**src/rtl/sumador_nbits_secuencial.sv**
```systemverilog
// Sequential N-bit adder/subtractor that processes PASO bits per clock,
// LSB slice first, and publishes the full result with a one-cycle listo pulse.
module sumador_nbits_secuencial #(
  parameter int ANCHO = 16,
  parameter int PASO  = 4
) (
  input  logic             clk,
  input  logic             rst,
  input  logic             inicio,
  input  logic             modo,
  input  logic [ANCHO-1:0] A,
  input  logic [ANCHO-1:0] B,
  input  logic             Acarreo_entrada,
  output logic [ANCHO-1:0] Suma,
  output logic             Acarreo_salida,
  output logic             Desbordamiento,
  output logic             ocupado,
  output logic             listo
);

  localparam int NPASOS = ANCHO / PASO;
  localparam int CW = (NPASOS > 1) ? $clog2(NPASOS) : 1;

  localparam logic [1:0] REPOSO  = 2'd0;
  localparam logic [1:0] SUMANDO = 2'd1;
  localparam logic [1:0] FIN     = 2'd2;

  logic [1:0]       r_estado;
  logic [CW-1:0]    r_cnt;
  logic [ANCHO-1:0] r_a;
  logic [ANCHO-1:0] r_b;
  logic [ANCHO-1:0] r_acc;
  logic             r_carry;

  logic [PASO-1:0]  w_a;
  logic [PASO-1:0]  w_b;
  logic [PASO:0]    w_sum;
  logic             w_c_msb;
  logic             w_ultimo;
  logic             w_acepta;
  logic [ANCHO-1:0] w_res;

  assign w_a = r_a[int'(r_cnt)*PASO +: PASO];
  assign w_b = r_b[int'(r_cnt)*PASO +: PASO];
  assign w_sum = {1'b0, w_a} + {1'b0, w_b}
               + {{PASO{1'b0}}, r_carry};
  // Carry into the top bit recovered from sum = a ^ b ^ cin.
  assign w_c_msb = w_sum[PASO-1] ^ w_a[PASO-1] ^ w_b[PASO-1];
  assign w_ultimo = (int'(r_cnt) == NPASOS - 1);
  assign w_acepta = inicio && (r_estado != SUMANDO);

  always_comb begin
    w_res = r_acc;
    w_res[int'(r_cnt)*PASO +: PASO] = w_sum[PASO-1:0];
  end

  assign ocupado = (r_estado == SUMANDO);
  assign listo   = (r_estado == FIN);

  always_ff @(posedge clk) begin
    if (rst) begin
      r_estado       <= REPOSO;
      r_cnt          <= '0;
      r_a            <= '0;
      r_b            <= '0;
      r_acc          <= '0;
      r_carry        <= 1'b0;
      Suma           <= '0;
      Acarreo_salida <= 1'b0;
      Desbordamiento <= 1'b0;
    end else if (w_acepta) begin
      // Subtraction folds into addition: A + ~B + ~borrow.
      r_estado <= SUMANDO;
      r_cnt    <= '0;
      r_a      <= A;
      r_b      <= modo ? ~B : B;
      r_carry  <= modo ? ~Acarreo_entrada : Acarreo_entrada;
    end else if (r_estado == SUMANDO) begin
      r_acc   <= w_res;
      r_carry <= w_sum[PASO];
      if (w_ultimo) begin
        r_estado       <= FIN;
        Suma           <= w_res;
        Acarreo_salida <= w_sum[PASO];
        Desbordamiento <= w_c_msb ^ w_sum[PASO];
      end else begin
        r_cnt <= r_cnt + 1'b1;
      end
    end else begin
      r_estado <= REPOSO;
    end
  end

endmodule

```
**config.mk**
```make
export PLATFORM = asap7
export DESIGN_NAME = sumador_nbits_secuencial
export DESIGN_NICKNAME = d
export VERILOG_FILES = /design/src/rtl/sumador_nbits_secuencial.sv
export SDC_FILE = /design/constraint.sdc
export NUM_CORES = 1
export LEC_CHECK = 0
export BUFFER_PORTS_ARGS = -buffer_cell BUFx2_ASAP7_75t_R
export CAP_MARGIN = 25
export CORE_MARGIN = 0.5
export CORE_UTILIZATION = 30
export CORNER = TC
export CTS_CLUSTER_DIAMETER = 8
export CTS_CLUSTER_SIZE = 20
export DETAILED_ROUTE_END_ITERATION = 10
export GPL_TIMING_DRIVEN = 0
export PLACE_DENSITY_LB_ADDON = 0.08
export SYNTH_ARGS = -nofsm -noshare
export SYNTH_HDL_FRONTEND = slang
export SYNTH_SLANG_ARGS = --single-unit
```
**constraint.sdc**
```tcl
# times in ps, capacitances in fF
create_clock -name clk -period 1300 [get_ports clk]
set_clock_uncertainty 15 [all_clocks]
set_input_delay 130 -clock clk [delete_from_list [all_inputs] [get_ports clk]]
set_output_delay 130 -clock clk [all_outputs]
set_load 1 [all_outputs]
```
**asap7_excerpts/config.mk**
```make
# Excerpt of asap7/config.mk
# The design's config.mk overrides what is set with ?=.
export DONT_USE_CELLS          = *x1p*_ASAP7* *xp*_ASAP7*
export DONT_USE_CELLS          += SDF* ICG*
export MIN_ROUTING_LAYER       ?= M2
export MIN_CLK_ROUTING_LAYER   ?= M4
export MAX_ROUTING_LAYER       ?= M7
```
**asap7_excerpts/tech.lef**
```lef
# Excerpt of asap7/lef/asap7_tech_1x_201209.lef
LAYER M1
  TYPE ROUTING ;
  DIRECTION VERTICAL ;
  PITCH 0.036 ;
  WIDTH 0.018 ;
END M1
LAYER M2
  TYPE ROUTING ;
  DIRECTION HORIZONTAL ;
  WIDTH 0.018 ;
  PITCH 0.045 0.036 ;
END M2
LAYER M3
  TYPE ROUTING ;
  DIRECTION VERTICAL ;
  PITCH 0.036 ;
  WIDTH 0.018 ;
END M3
LAYER M4
  TYPE ROUTING ;
  DIRECTION HORIZONTAL ;
  PITCH 0.048 ;
  WIDTH 0.024 ;
END M4
LAYER M5
  TYPE ROUTING ;
  DIRECTION VERTICAL ;
  PITCH 0.048 ;
  WIDTH 0.024 ;
END M5
LAYER M6
  TYPE ROUTING ;
  DIRECTION HORIZONTAL ;
  PITCH 0.064 ;
  WIDTH 0.032 ;
END M6
LAYER M7
  TYPE ROUTING ;
  DIRECTION VERTICAL ;
  PITCH 0.064 ;
  WIDTH 0.032 ;
  TYPE ROUTING ;
  DIRECTION VERTICAL ;
END M7
# Excerpt of asap7/lef/asap7sc7p5t_28_R_1x_220121a.lef
SITE asap7sc7p5t
  CLASS CORE ;
  SIZE 0.054 BY 0.270 ;
END asap7sc7p5t
```
**asap7_excerpts/setRC.tcl**
```tcl
# Excerpt of asap7/setRC.tcl
# kohm/um and fF/um, for estimates until the routed wires are extracted.
set_layer_rc -layer M2 -resistance 4.62311E-02 -capacitance 1.84542E-01
set_layer_rc -layer M3 -resistance 3.63251E-02 -capacitance 1.53955E-01
set_layer_rc -layer M4 -resistance 2.03083E-02 -capacitance 1.89434E-01
set_layer_rc -layer M5 -resistance 1.93005E-02 -capacitance 1.71593E-01
set_layer_rc -layer M6 -resistance 1.18619E-02 -capacitance 1.76146E-01
set_layer_rc -layer M7 -resistance 1.25311E-02 -capacitance 1.47030E-01
set_wire_rc -signal -resistance 3.23151E-02 -capacitance 1.73323E-01
set_wire_rc -clock -resistance 5.13971E-02 -capacitance 1.44549E-01
```
**asap7_excerpts/cells.lib**
```liberty
/* Excerpt of the cell library that the flow read, with its values unchanged. Cells: for some kinds
   of gate, the type with the most total area after synthesis of run 1. Some cells of the worst
   setup path after synthesis of run 1 are included. Delay tables are given for some arcs of that
   path, cut to the rows and columns near its slews and loads. Of an arc's conditions, only those
   that set its delay on the path are kept. Units and nominal conditions, the same in each file, are
   given once. Everything else is left out. */
/* asap7/lib/NLDM/asap7sc7p5t_INVBUF_RVT_TT_nldm_220122.lib.gz */
library (asap7sc7p5t_INVBUF_RVT_TT_nldm_211120) {
  delay_model : table_lookup;
  capacitive_load_unit (1,ff);
  leakage_power_unit : "1pW";
  time_unit : "1ps";
  voltage_unit : "1V";
  input_threshold_pct_fall : 50;
  input_threshold_pct_rise : 50;
  nom_temperature : 25;
  nom_voltage : 0.7;
  output_threshold_pct_fall : 50;
  output_threshold_pct_rise : 50;
  slew_lower_threshold_pct_fall : 10;
  slew_lower_threshold_pct_rise : 10;
  slew_upper_threshold_pct_fall : 90;
  slew_upper_threshold_pct_rise : 90;
  operating_conditions (PVT_0P7V_25C) {
    process : 1;
    temperature : 25;
    voltage : 0.7;
  }
  lu_table_template (delay_template_7x7_x1) {
    variable_1 : input_net_transition;
    variable_2 : total_output_net_capacitance;
  }
  cell (BUFx2_ASAP7_75t_R) {
    area : 0.0729;
    pin (Y) {
      direction : output;
      function : "A";
      timing () {
        related_pin : "A";
        timing_sense : positive_unate;
        timing_type : combinational;
        cell_rise (delay_template_7x7_x1) {
          index_1 ("20, 40");
          index_2 ("5.76, 11.52");
          values ( \
            "31.5351, 43.0399", \
            "37.1229, 48.6769" \
          );
        }
      }
    }
    pin (A) {
      direction : input;
      capacitance : 0.534279;
    }
  }
  cell (INVx1_ASAP7_75t_R) {
    area : 0.04374;
    pin (Y) {
      direction : output;
      function : "!A";
      timing () {
        related_pin : "A";
        timing_sense : negative_unate;
        timing_type : combinational;
        cell_fall (delay_template_7x7_x1) {
          index_1 ("20, 40");
          index_2 ("1.44, 2.88, 5.76");
          values ( \
            "13.3743, 18.4017, 27.697", \
            "17.8226, 24.5832, 35.049" \
          );
        }
      }
    }
    pin (A) {
      direction : input;
      capacitance : 0.619928;
    }
  }
}
/* asap7/lib/NLDM/asap7sc7p5t_OA_RVT_TT_nldm_211120.lib.gz */
library (asap7sc7p5t_OA_RVT_TT_nldm_211120) {
  lu_table_template (delay_template_7x7_x1) {
    variable_1 : input_net_transition;
    variable_2 : total_output_net_capacitance;
  }
  cell (OA211x2_ASAP7_75t_R) {
    area : 0.11664;
    leakage_power () {
      value : 158.446;
    }
    pin (Y) {
      direction : output;
      function : "(A1 * B * C) + (A2 * B * C)";
      timing () {
        related_pin : "B";
        timing_sense : positive_unate;
        timing_type : combinational;
        when : "(A1 * A2 * C)";
        cell_fall (delay_template_7x7_x1) {
          index_1 ("10, 20");
          index_2 ("1.44, 2.88");
          values ( \
            "36.8354, 40.8781", \
            "40.1358, 44.159" \
          );
        }
      }
    }
    pin (A1) {
      direction : input;
      capacitance : 0.488092;
    }
    pin (A2) {
      direction : input;
      capacitance : 0.516908;
    }
    pin (B) {
      direction : input;
      capacitance : 0.393812;
    }
    pin (C) {
      direction : input;
      capacitance : 0.404454;
    }
  }
}
/* asap7/lib/NLDM/asap7sc7p5t_SEQ_RVT_TT_nldm_220123.lib */
library (asap7sc7p5t_SEQ_RVT_TT_nldm_220123) {
  cell (DFFHQNx1_ASAP7_75t_R) {
    area : 0.2916;
    leakage_power () {
      value : 229.737;
    }
    pin (QN) {
      direction : output;
      function : "IQN";
    }
    pin (CLK) {
      direction : input;
      capacitance : 0.474736;
    }
    pin (D) {
      direction : input;
      capacitance : 0.558822;
    }
    ff (IQN,IQNN) {
      clocked_on : "CLK";
      next_state : "!D";
    }
  }
}
/* asap7/lib/NLDM/asap7sc7p5t_SIMPLE_RVT_TT_nldm_211120.lib.gz */
library (asap7sc7p5t_SIMPLE_RVT_TT_nldm_211120) {
  lu_table_template (delay_template_7x7_x1) {
    variable_1 : input_net_transition;
    variable_2 : total_output_net_capacitance;
  }
  cell (FAx1_ASAP7_75t_R) {
    area : 0.20412;
    pin (CON) {
      direction : output;
      function : "(!A * !B) + (!A * !CI) + (!B * !CI)";
      timing () {
        related_pin : "CI";
        timing_sense : negative_unate;
        timing_type : combinational;
        when : "(!A * B)";
        cell_rise (delay_template_7x7_x1) {
          index_1 ("20, 40");
          index_2 ("1.44, 2.88");
          values ( \
            "28.9828, 40.3977", \
            "35.5839, 47.0042" \
          );
        }
      }
    }
    pin (SN) {
      direction : output;
      function : "(A * B * !CI) + (A * !B * CI) + (!A * B * CI) + (!A * !B * !CI)";
    }
    pin (A) {
      direction : input;
      capacitance : 1.82696;
    }
    pin (B) {
      direction : input;
      capacitance : 1.99671;
    }
    pin (CI) {
      direction : input;
      capacitance : 1.49446;
    }
  }
  cell (NAND2x1_ASAP7_75t_R) {
    area : 0.08748;
    leakage_power () {
      value : 91.2355;
    }
    pin (Y) {
      direction : output;
      function : "(!A) + (!B)";
    }
    pin (A) {
      direction : input;
      capacitance : 0.990183;
    }
    pin (B) {
      direction : input;
      capacitance : 0.990331;
    }
  }
}
```
# The excerpt's cells in the synthesized netlist of run 1
# cell n area_um2
set synth_cell_usage {}
lappend synth_cell_usage {DFFHQNx1 67 19.537}
lappend synth_cell_usage {OA211x2 35 4.082}
lappend synth_cell_usage {NAND2x1 35 3.062}
lappend synth_cell_usage {INVx1 51 2.231}
lappend synth_cell_usage {BUFx2 20 1.458}
lappend synth_cell_usage {FAx1 2 0.408}
lappend synth_cell_usage {{other types (19)} 116 14.026}
lappend synth_cell_usage {{all cells} 326 44.804}

# Cell delays on the worst setup path before layout of run 1
# No wires, ideal clock.
dict set report synth_path_start {
  path_type {register -> register}
  launch_clk_at_ps 0.0
}
# cell arc edges input_transition_ps fanout output_load_fF cell_delay_ps
set synth_arcs {}
lappend synth_arcs {DFFHQNx1 {CLK -> QN} {rise -> rise} 0.0 1 1.20 48.4}
lappend synth_arcs {BUFx6f {A -> Y} {rise -> rise} 22.5 8 8.49 24.8}
lappend synth_arcs {BUFx3 {A -> Y} {rise -> rise} 16.9 10 6.26 26.6}
lappend synth_arcs {BUFx2 {A -> Y} {rise -> rise} 22.5 10 7.27 35.3}
lappend synth_arcs {NAND2x1 {B -> Y} {rise -> fall} 35.5 1 0.39 10.6}
lappend synth_arcs {OA211x2 {B -> Y} {fall -> fall} 12.0 1 0.57 35.1}
lappend synth_arcs {AO21x1 {B -> Y} {fall -> fall} 12.6 1 2.00 27.8}
lappend synth_arcs {FAx1 {B -> CON} {fall -> rise} 18.2 1 0.62 23.8}
lappend synth_arcs {INVx1 {A -> Y} {rise -> fall} 33.5 2 2.09 19.2}
lappend synth_arcs {FAx1 {CI -> CON} {fall -> rise} 21.6 2 1.57 30.5}
lappend synth_arcs {MAJx2 {A -> Y} {rise -> rise} 48.3 1 0.96 32.8}
lappend synth_arcs {MAJx2 {C -> Y} {rise -> rise} 11.8 3 2.95 28.7}
lappend synth_arcs {XNOR2x2 {B -> Y} {rise -> fall} 19.1 1 0.96 36.8}
lappend synth_arcs {AOI21x1 {A2 -> Y} {fall -> rise} 10.4 1 0.56 11.1}
dict set report synth_path_end {
  arrival_time_ps 391.4
  t_required_ps 1264.3
  slack_ps 872.8
}

==> results of run 1 <==
-- through the flow --
stage	total power [mW]	instance area, µm²	setup WS [ps]
2_1_floorplan	0.0856	44.8	873
3_3_place_gp	0.0901	51.4	843
3_5_place_dp	0.0901	51.4	842
4_1_cts	0.130	53.0	846
5_1_grt	0.133	53.0	831
6_report	0.129	53.0	849
-- final cells by class --
type,count,share of cell area [%]
buffer,25,4.02
inverter,52,4.32
clock inverter,1,0.138
timing repair buffer,54,7.43
sequential,67,36.9
tap,90,4.95
multi-input combinational,182,39.4
clock buffer,15,2.89
-- cells in the final DEF, fill, tap and decap left out, types with 2 or more instances in the layout --
cell type  Yosys  routed
AND2x2         2       2
AND3x1         2       2
AO21x1        16      16
AO22x1        23      23
AOI21x1        9       9
BUFx2         20      78
BUFx3          3       3
BUFx4          0       9
DFFHQNx1      67      67
FAx1           2       2
INVx1         51      51
MAJx2          3       3
NAND2x1       35      35
NOR2x1        11      11
OA211x2       35      35
OA21x2         6       6
OAI22x1        9       9
OR3x1          5       5
XNOR2x2       12      12
XOR2x2         9       9
-- per-layer routing --
layer | vias up | share of wire, %
M1 | 1206 | -
M2 | 1479 | 46
M3 | 103 | 46
M4 | 42 | 4.6
M5 | 0 | 3.0
M6 | 0 | 0
M7 | - | 0
-- power by group through the flow --
stage                     logic [mW]  clock network (mW)  registers [mW]
after global placement        0.0214                   0          0.0687
after CTS                     0.0215              0.0423          0.0662
final                         0.0212              0.0412          0.0662
after floorplan               0.0171                   0          0.0685
after detailed placement      0.0215                   0          0.0687
after global routing          0.0226              0.0445          0.0663
-- logic make-up (layout without fill, tap and decap cells) --
group                      Yosys count  after routing  synth area share, %
adders and majority gates            5              5                 1.79
DFF                                 67             67                 43.6
and+or+nand+nor                     55             55                 10.7
xor gates and xnor gates            22             22                 7.91
buffers and inverters               77            147                 9.86
AOI/OAI and AO/OA                  100            100                 26.1
-- worst min path at each step --
stage	startpoint	endpoint	depth (start not counted)
6_report	r_b[15]$_SDFFE_PP0P_	r_b[15]$_SDFFE_PP0P_	1
5_1_grt	r_b[11]$_SDFFE_PP0P_	r_b[11]$_SDFFE_PP0P_	1
4_1_cts	r_b[11]$_SDFFE_PP0P_	r_b[11]$_SDFFE_PP0P_	1
3_5_place_dp	r_b[11]$_SDFFE_PP0P_	r_b[11]$_SDFFE_PP0P_	1
3_3_place_gp	r_b[11]$_SDFFE_PP0P_	r_b[11]$_SDFFE_PP0P_	1
2_1_floorplan	r_b[11]$_SDFFE_PP0P_	r_b[11]$_SDFFE_PP0P_	1
-- sequential cells by signal, summed over array words and instances (netlist names), 2 cells and up --
register  flops
Suma         16
r_a          16
r_b          16
r_acc        12
r_cnt         2
r_estado      2
==> key figures, run 1 <==
Outcome
  • Outcome: complete, no violations

Critical path
  • Slowest CP cell: DFFHQNx1
  • Crit-path leading delay family: adder cells
  • R2R depth: 13
  • Crit path cell chain: BUFx6f -> BUFx3 -> BUFx2 -> NAND2x1 -> OA211x2 -> AO21x1 -> FAx1 -> INVx1 -> FAx1 -> MAJx2 -> MAJx2 -> XNOR2x2 -> AOI21x1
  • Worst Path Arrival: 488 ps
  • R2R setup slack: around 850 ps
  • Worst r2r dst: Desbordamiento$_SDFFE_PP0P_
  • CP Launch Type: flop
  • WP data required: ~1300 ps
  • CP Class: flop to flop
  • Crit path depth: 13
  • CP Launch Point: r_cnt[0]$_SDFFE_PP0P_
  • Critical Path Sink: Desbordamiento$_SDFFE_PP0P_
  • Buf+Inv Stages, Crit Path: 4
  • CP max stage delay: approximately 55 ps
  • Reg2reg start: r_cnt[0]$_SDFFE_PP0P_
  • CP endpoint kind: flop
  • Crit-path max FO: 10

Synth
  • Syn. warnings: 1
  • Gate count of the mapped netlist: 326
  • Syn Nets: 365
  • Post-synthesis sequential area ratio: a little over two fifths
  • Dominant synthesized flop cell: DFFHQNx1
  • Area contributors post-synth: DFFHQNx1 (44%), OA211x2 (9.1%), NAND2x1 (6.8%), AO22x1 (6.7%), INVx1 (5.0%)
  • Most frequent cell after synthesis: DFFHQNx1
  • Register bit total from synthesis: 67
  • Mean post-synth cell area: about 0.14 µm²
  • Ys async rst share: 0%
  • Post-Syn Area: roughly 45 µm²
  • Commonest cells post-synth: DFFHQNx1 (67), INVx1 (51), NAND2x1 (35), OA211x2 (35), AO22x1 (23)
  • Yosys top cell by area: DFFHQNx1
  • Post-synth cell types: 25
  • Top cell type's share of synthesized area: between 40% and 50%

Power and ir drop
  • Combinational share of power: between 10% and 20%
  • Pwr Density: ~2400 nW/µm²
  • Psw: 33.0 µW
  • Peak supply drop: ~480 µV
  • Leakage: about 46 nW
  • Flop pwr share: approximately half
  • Sw Share: roughly 26%
  • Clock power share: approximately 32%
  • Internal: around 96 µW

Floorplanning
  • Initial Util: a little under a third
  • I/O pin total: between 50 and 60
  • Die area: ~170 µm²
  • Chip height: between 10 and 15 µm
  • Core Region: 148 µm²
  • # rows: 45
  • Die Wd: about 13 µm

GRT
  • Vias in the first global route: 2,797
  • Global-route wire length before repair: approximately 1400 µm
  • Global route hottest layer: M2
  • M4 usage: under 10%
  • Gr usage total: under 10%
  • M2 GRT Util: between 10 and 15%
  • GRT Residual Overflow: 0
  • GR Layer Usage M3: 11.7%
  • Largest net degree at the start of global routing: 11

Place
  • Port bufs: between 50 and 60
  • Post-DP HPWL: 644 µm
  • Placed Cells: between 400 and 500
  • RePlAce Congestion: 0.526

Timing
  • Setup TNS: 0 ps
  • Setup Viol. Count Final: 0
  • Fmax: about 2.2 GHz
  • Worst-Margin Slew: 73.9 ps
  • Final hold vios: 0
  • Final slew viol count: 0
  • RSZ-0062 raised after global routing: false
  • Final worst path period need: 451 ps
  • Fin Hold WS: about 37 ps
  • Worst rel slew slack: 76.9%
  • Final period utilization: between 30% and 40%

Clock network
  • CTS Root Cell: BUFx4
  • Clock Tree Buf Depth: 2
  • CTS Hold Bufs: 0
  • CTS tree: built
  • # clock sinks: 67
  • PostCTS Resize Cnt: 0
  • Postcts setup bufs: 0
  • H-tree depth: 3
  • Clock latency on the worst-skew pair: 63 ps
  • Num CTS Buffers: 9
  • Clk slew on worst S/H paths: 21 ps

Drt
  • Vias: 2,830
  • Drt pass-1 iters: 3
  • M3 routed WL: a little under 400 µm
  • Avg Vias per Cell: a little under 6
  • Total Wirelength: around 860 µm
  • WL M4: slightly below 40 µm
  • DRC errors left: 0
  • Wire length per cell: 1.76 µm
  • Routed Antenna Nets: 0
  • DRT iter0 DRCs: 57
  • M2 wire length: about 400 µm

Final layout
  • Area of the multi-input gates: 20.8 µm²
  • Storage element area: between 15 and 20 µm²
  • Nets: 430
  • Non-filler cells, final: between 400 and 500
  • Util after Layout: between 30% and 40%
  • Area Growth Syn to Fin: 18.2%
  • Fillers: roughly 760
  • Ant. Diodes: 0
  • Share of cells above drive strength 1: 41.4%

Flow run
  • Max-capacitance violation count: 0

Hold path
  • HP Class: flop to flop
(Power assumes the default switching activity.)
==> run 2, diff against run 1 <==
- clock period: 1300 -> 442 ps (I/O delays scaled with it)
==> run 2 against run 1 <==
Fmax increased by 6.4%. Clock-buffer cell count is the same. Sequential share of layout area fell by 1.9 points. Core utilization is 2.0 points higher. Global-route usage increased by 0.12 points. Critical path type unchanged. Largest cell class unchanged. Largest power group unchanged. Highest routed layer unchanged.
==> key figures, run 2 (synthesis results as in run 1) <==
Drt
  • Avg Vias per Cell: approximately 5.7
  • Routed Antenna Nets: 0
  • Total Wirelength: roughly 880 µm
  • Wire length per cell: around 1.7 µm
  • Drt pass-1 iters: 3
  • DRT iter0 DRCs: 59
  • DRC errors left: 0
  • Vias: between 3,000 and 4,000

Clock network
  • Postcts setup bufs: 0
  • CTS Root Cell: BUFx4
  • CTS tree: built
  • Num CTS Buffers: 9
  • PostCTS Resize Cnt: 0
  • # clock sinks: 67
  • H-tree depth: 3
  • Clk slew on worst S/H paths: roughly 21 ps
  • Clock Tree Buf Depth: 2
  • Clock latency on the worst-skew pair: about 63 ps

Flow run
  • Max-capacitance violation count: 0

Timing
  • Final period utilization: 95.9%
  • Setup TNS: 0 ps
  • Setup Viol. Count Final: 0
  • RSZ-0062 raised after global routing: false
  • Final hold vios: 0
  • Worst-Margin Slew: about 75 ps
  • Fmax: 2.36 GHz
  • Worst rel slew slack: about three quarters
  • Final slew viol count: 0
  • Final worst path period need: ~420 ps

Final layout
  • Ant. Diodes: 0
  • Regs by FF count: Suma (16), r_a (16), r_b (16)
  • Most common cell after layout, fill and taps aside: BUFx2
  • Most frequent cells in the layout: BUFx2 (118), DFFHQNx1 (67), INVx1 (51), NAND2x1 (35), OA211x2 (35)
  • Area Growth Syn to Fin: 24.7%
  • Non-filler cells, final: around 530
  • Share of cells above drive strength 1: a little under half
  • Nets: between 400 and 500

Critical path
  • Worst r2r dst: Desbordamiento$_SDFFE_PP0P_
  • CP Class: flop to flop
  • Crit-path max FO: 19
  • R2R setup slack: 18 ps
  • CP Launch Point: r_cnt[0]$_SDFFE_PP0P_
  • Reg2reg start: r_cnt[0]$_SDFFE_PP0P_
  • Critical Path Sink: Desbordamiento$_SDFFE_PP0P_
  • WP data required: about 480 ps
  • Worst Path Arrival: between 400 and 500 ps
  • CP endpoint kind: flop
  • CP Launch Type: flop
  • R2R depth: 12

GRT
  • Largest net degree at the start of global routing: 20
  • GRT Residual Overflow: 0
  • Global-route wire length before repair: 1400 µm
  • Gr usage total: roughly 6.5%
  • Vias in the first global route: approximately 3,000

Hold path
  • HP Class: input pin to flop
  • Hold Startpoint: inicio
  • Hold path depth: 2

Place
  • Post-DP HPWL: between 600 and 700 µm
  • Port bufs: 54
  • RePlAce Congestion: 0.526
  • Placed Cells: 470

Power and ir drop
  • Leakage: roughly 49 nW
  • Peak supply drop: between 1000 and 1500 µV
  • Pwr Density: between 6000 and 7000 nW/µm²
  • Tot Pwr: between 300 and 400 µW

Floorplanning
  • Chip height: between 10 and 15 µm
  • # rows: 45
  • Core Region: around 150 µm²
  • Die area: approximately 170 µm²
  • I/O pin total: 57
  • Initial Util: a little under a third
  • Die Wd: between 10 and 15 µm

Outcome
  • Outcome: complete, no violations
[run 2: changes by cell type in the layout (fill, tap and decap cells not counted)]
cell,change
BUFx2,+40
[run 2: worst max-delay path, cell delays in order, from the launching register on]
cell and delay [ps]:
DFFHQNx1 55, BUFx6f 25, BUFx3 40, NAND2x1 12
OA211x2 36, AO21x1 31, FAx1 26, INVx1 20
FAx1 33, MAJx2 34, MAJx2 30, XNOR2x2 39
AOI21x1 12
[run 2: worst min path at each step]
stage,end
finish,r_estado[0]$_SDFFE_PP0P_
global route,r_estado[0]$_SDFFE_PP0P_
CTS,r_a[6]$_SDFFE_PP0P_
detailed placement,r_b[11]$_SDFFE_PP0P_
global placement,r_b[11]$_SDFFE_PP0P_
floorplan,r_b[11]$_SDFFE_PP0P_
[run 2: per-layer routing]
metal,GRT usage (%),wire length (µm),share of wire (%)
M2,14.9,400,45
M5,2.55,31,3.5
M6,0,0,0
M7,0,0,0
M3,12.1,409,46
M4,2.40,40,4.5
[run 2: power breakdown]
group	switching, mW	internal, mW	leakage (nW)
combinational	0.0323	0.0359	32.2
clock	0.0619	0.0597	1.87
sequential	0.00485	0.190	14.9
total	0.0990	0.285	49.0
[run 2: timing repair]
item / CTS / global route
endpoints found under the setup margin: 1 / 0
hold buffers: 36 / 5
endpoints found under the hold margin: 25 / 5
[run 2: through the flow]
stage | hold slack, ps | setup WS, ps | instance area (µm²) | util [%]
global route | 1.75 | 3.54 | 55.9 | 37.9
CTS | 0.141 | 17.0 | 55.5 | 37.6
floorplan | 34.8 | 14.8 | 44.8 | -
detailed placement | 37.8 | -15.7 | 51.4 | 34.8
finish | 5.55 | 18.3 | 55.9 | 37.9
global placement | 37.4 | -15.5 | 51.4 | 34.8
[run 2: area by class of cell]
class / instances / area (µm²)
Sequential cell: 67 / 19.5
Timing Repair Buffer: 95 / 6.93
Multi-Input combinational cell: 182 / 20.8
Tap cell: 90 / 2.62
Inverter: 52 / 2.29
Clock buffer: 15 / 1.53
Clock inverter: 1 / 0.0729
Buffer: 24 / 2.06
Fill cell: 771 / 91.7
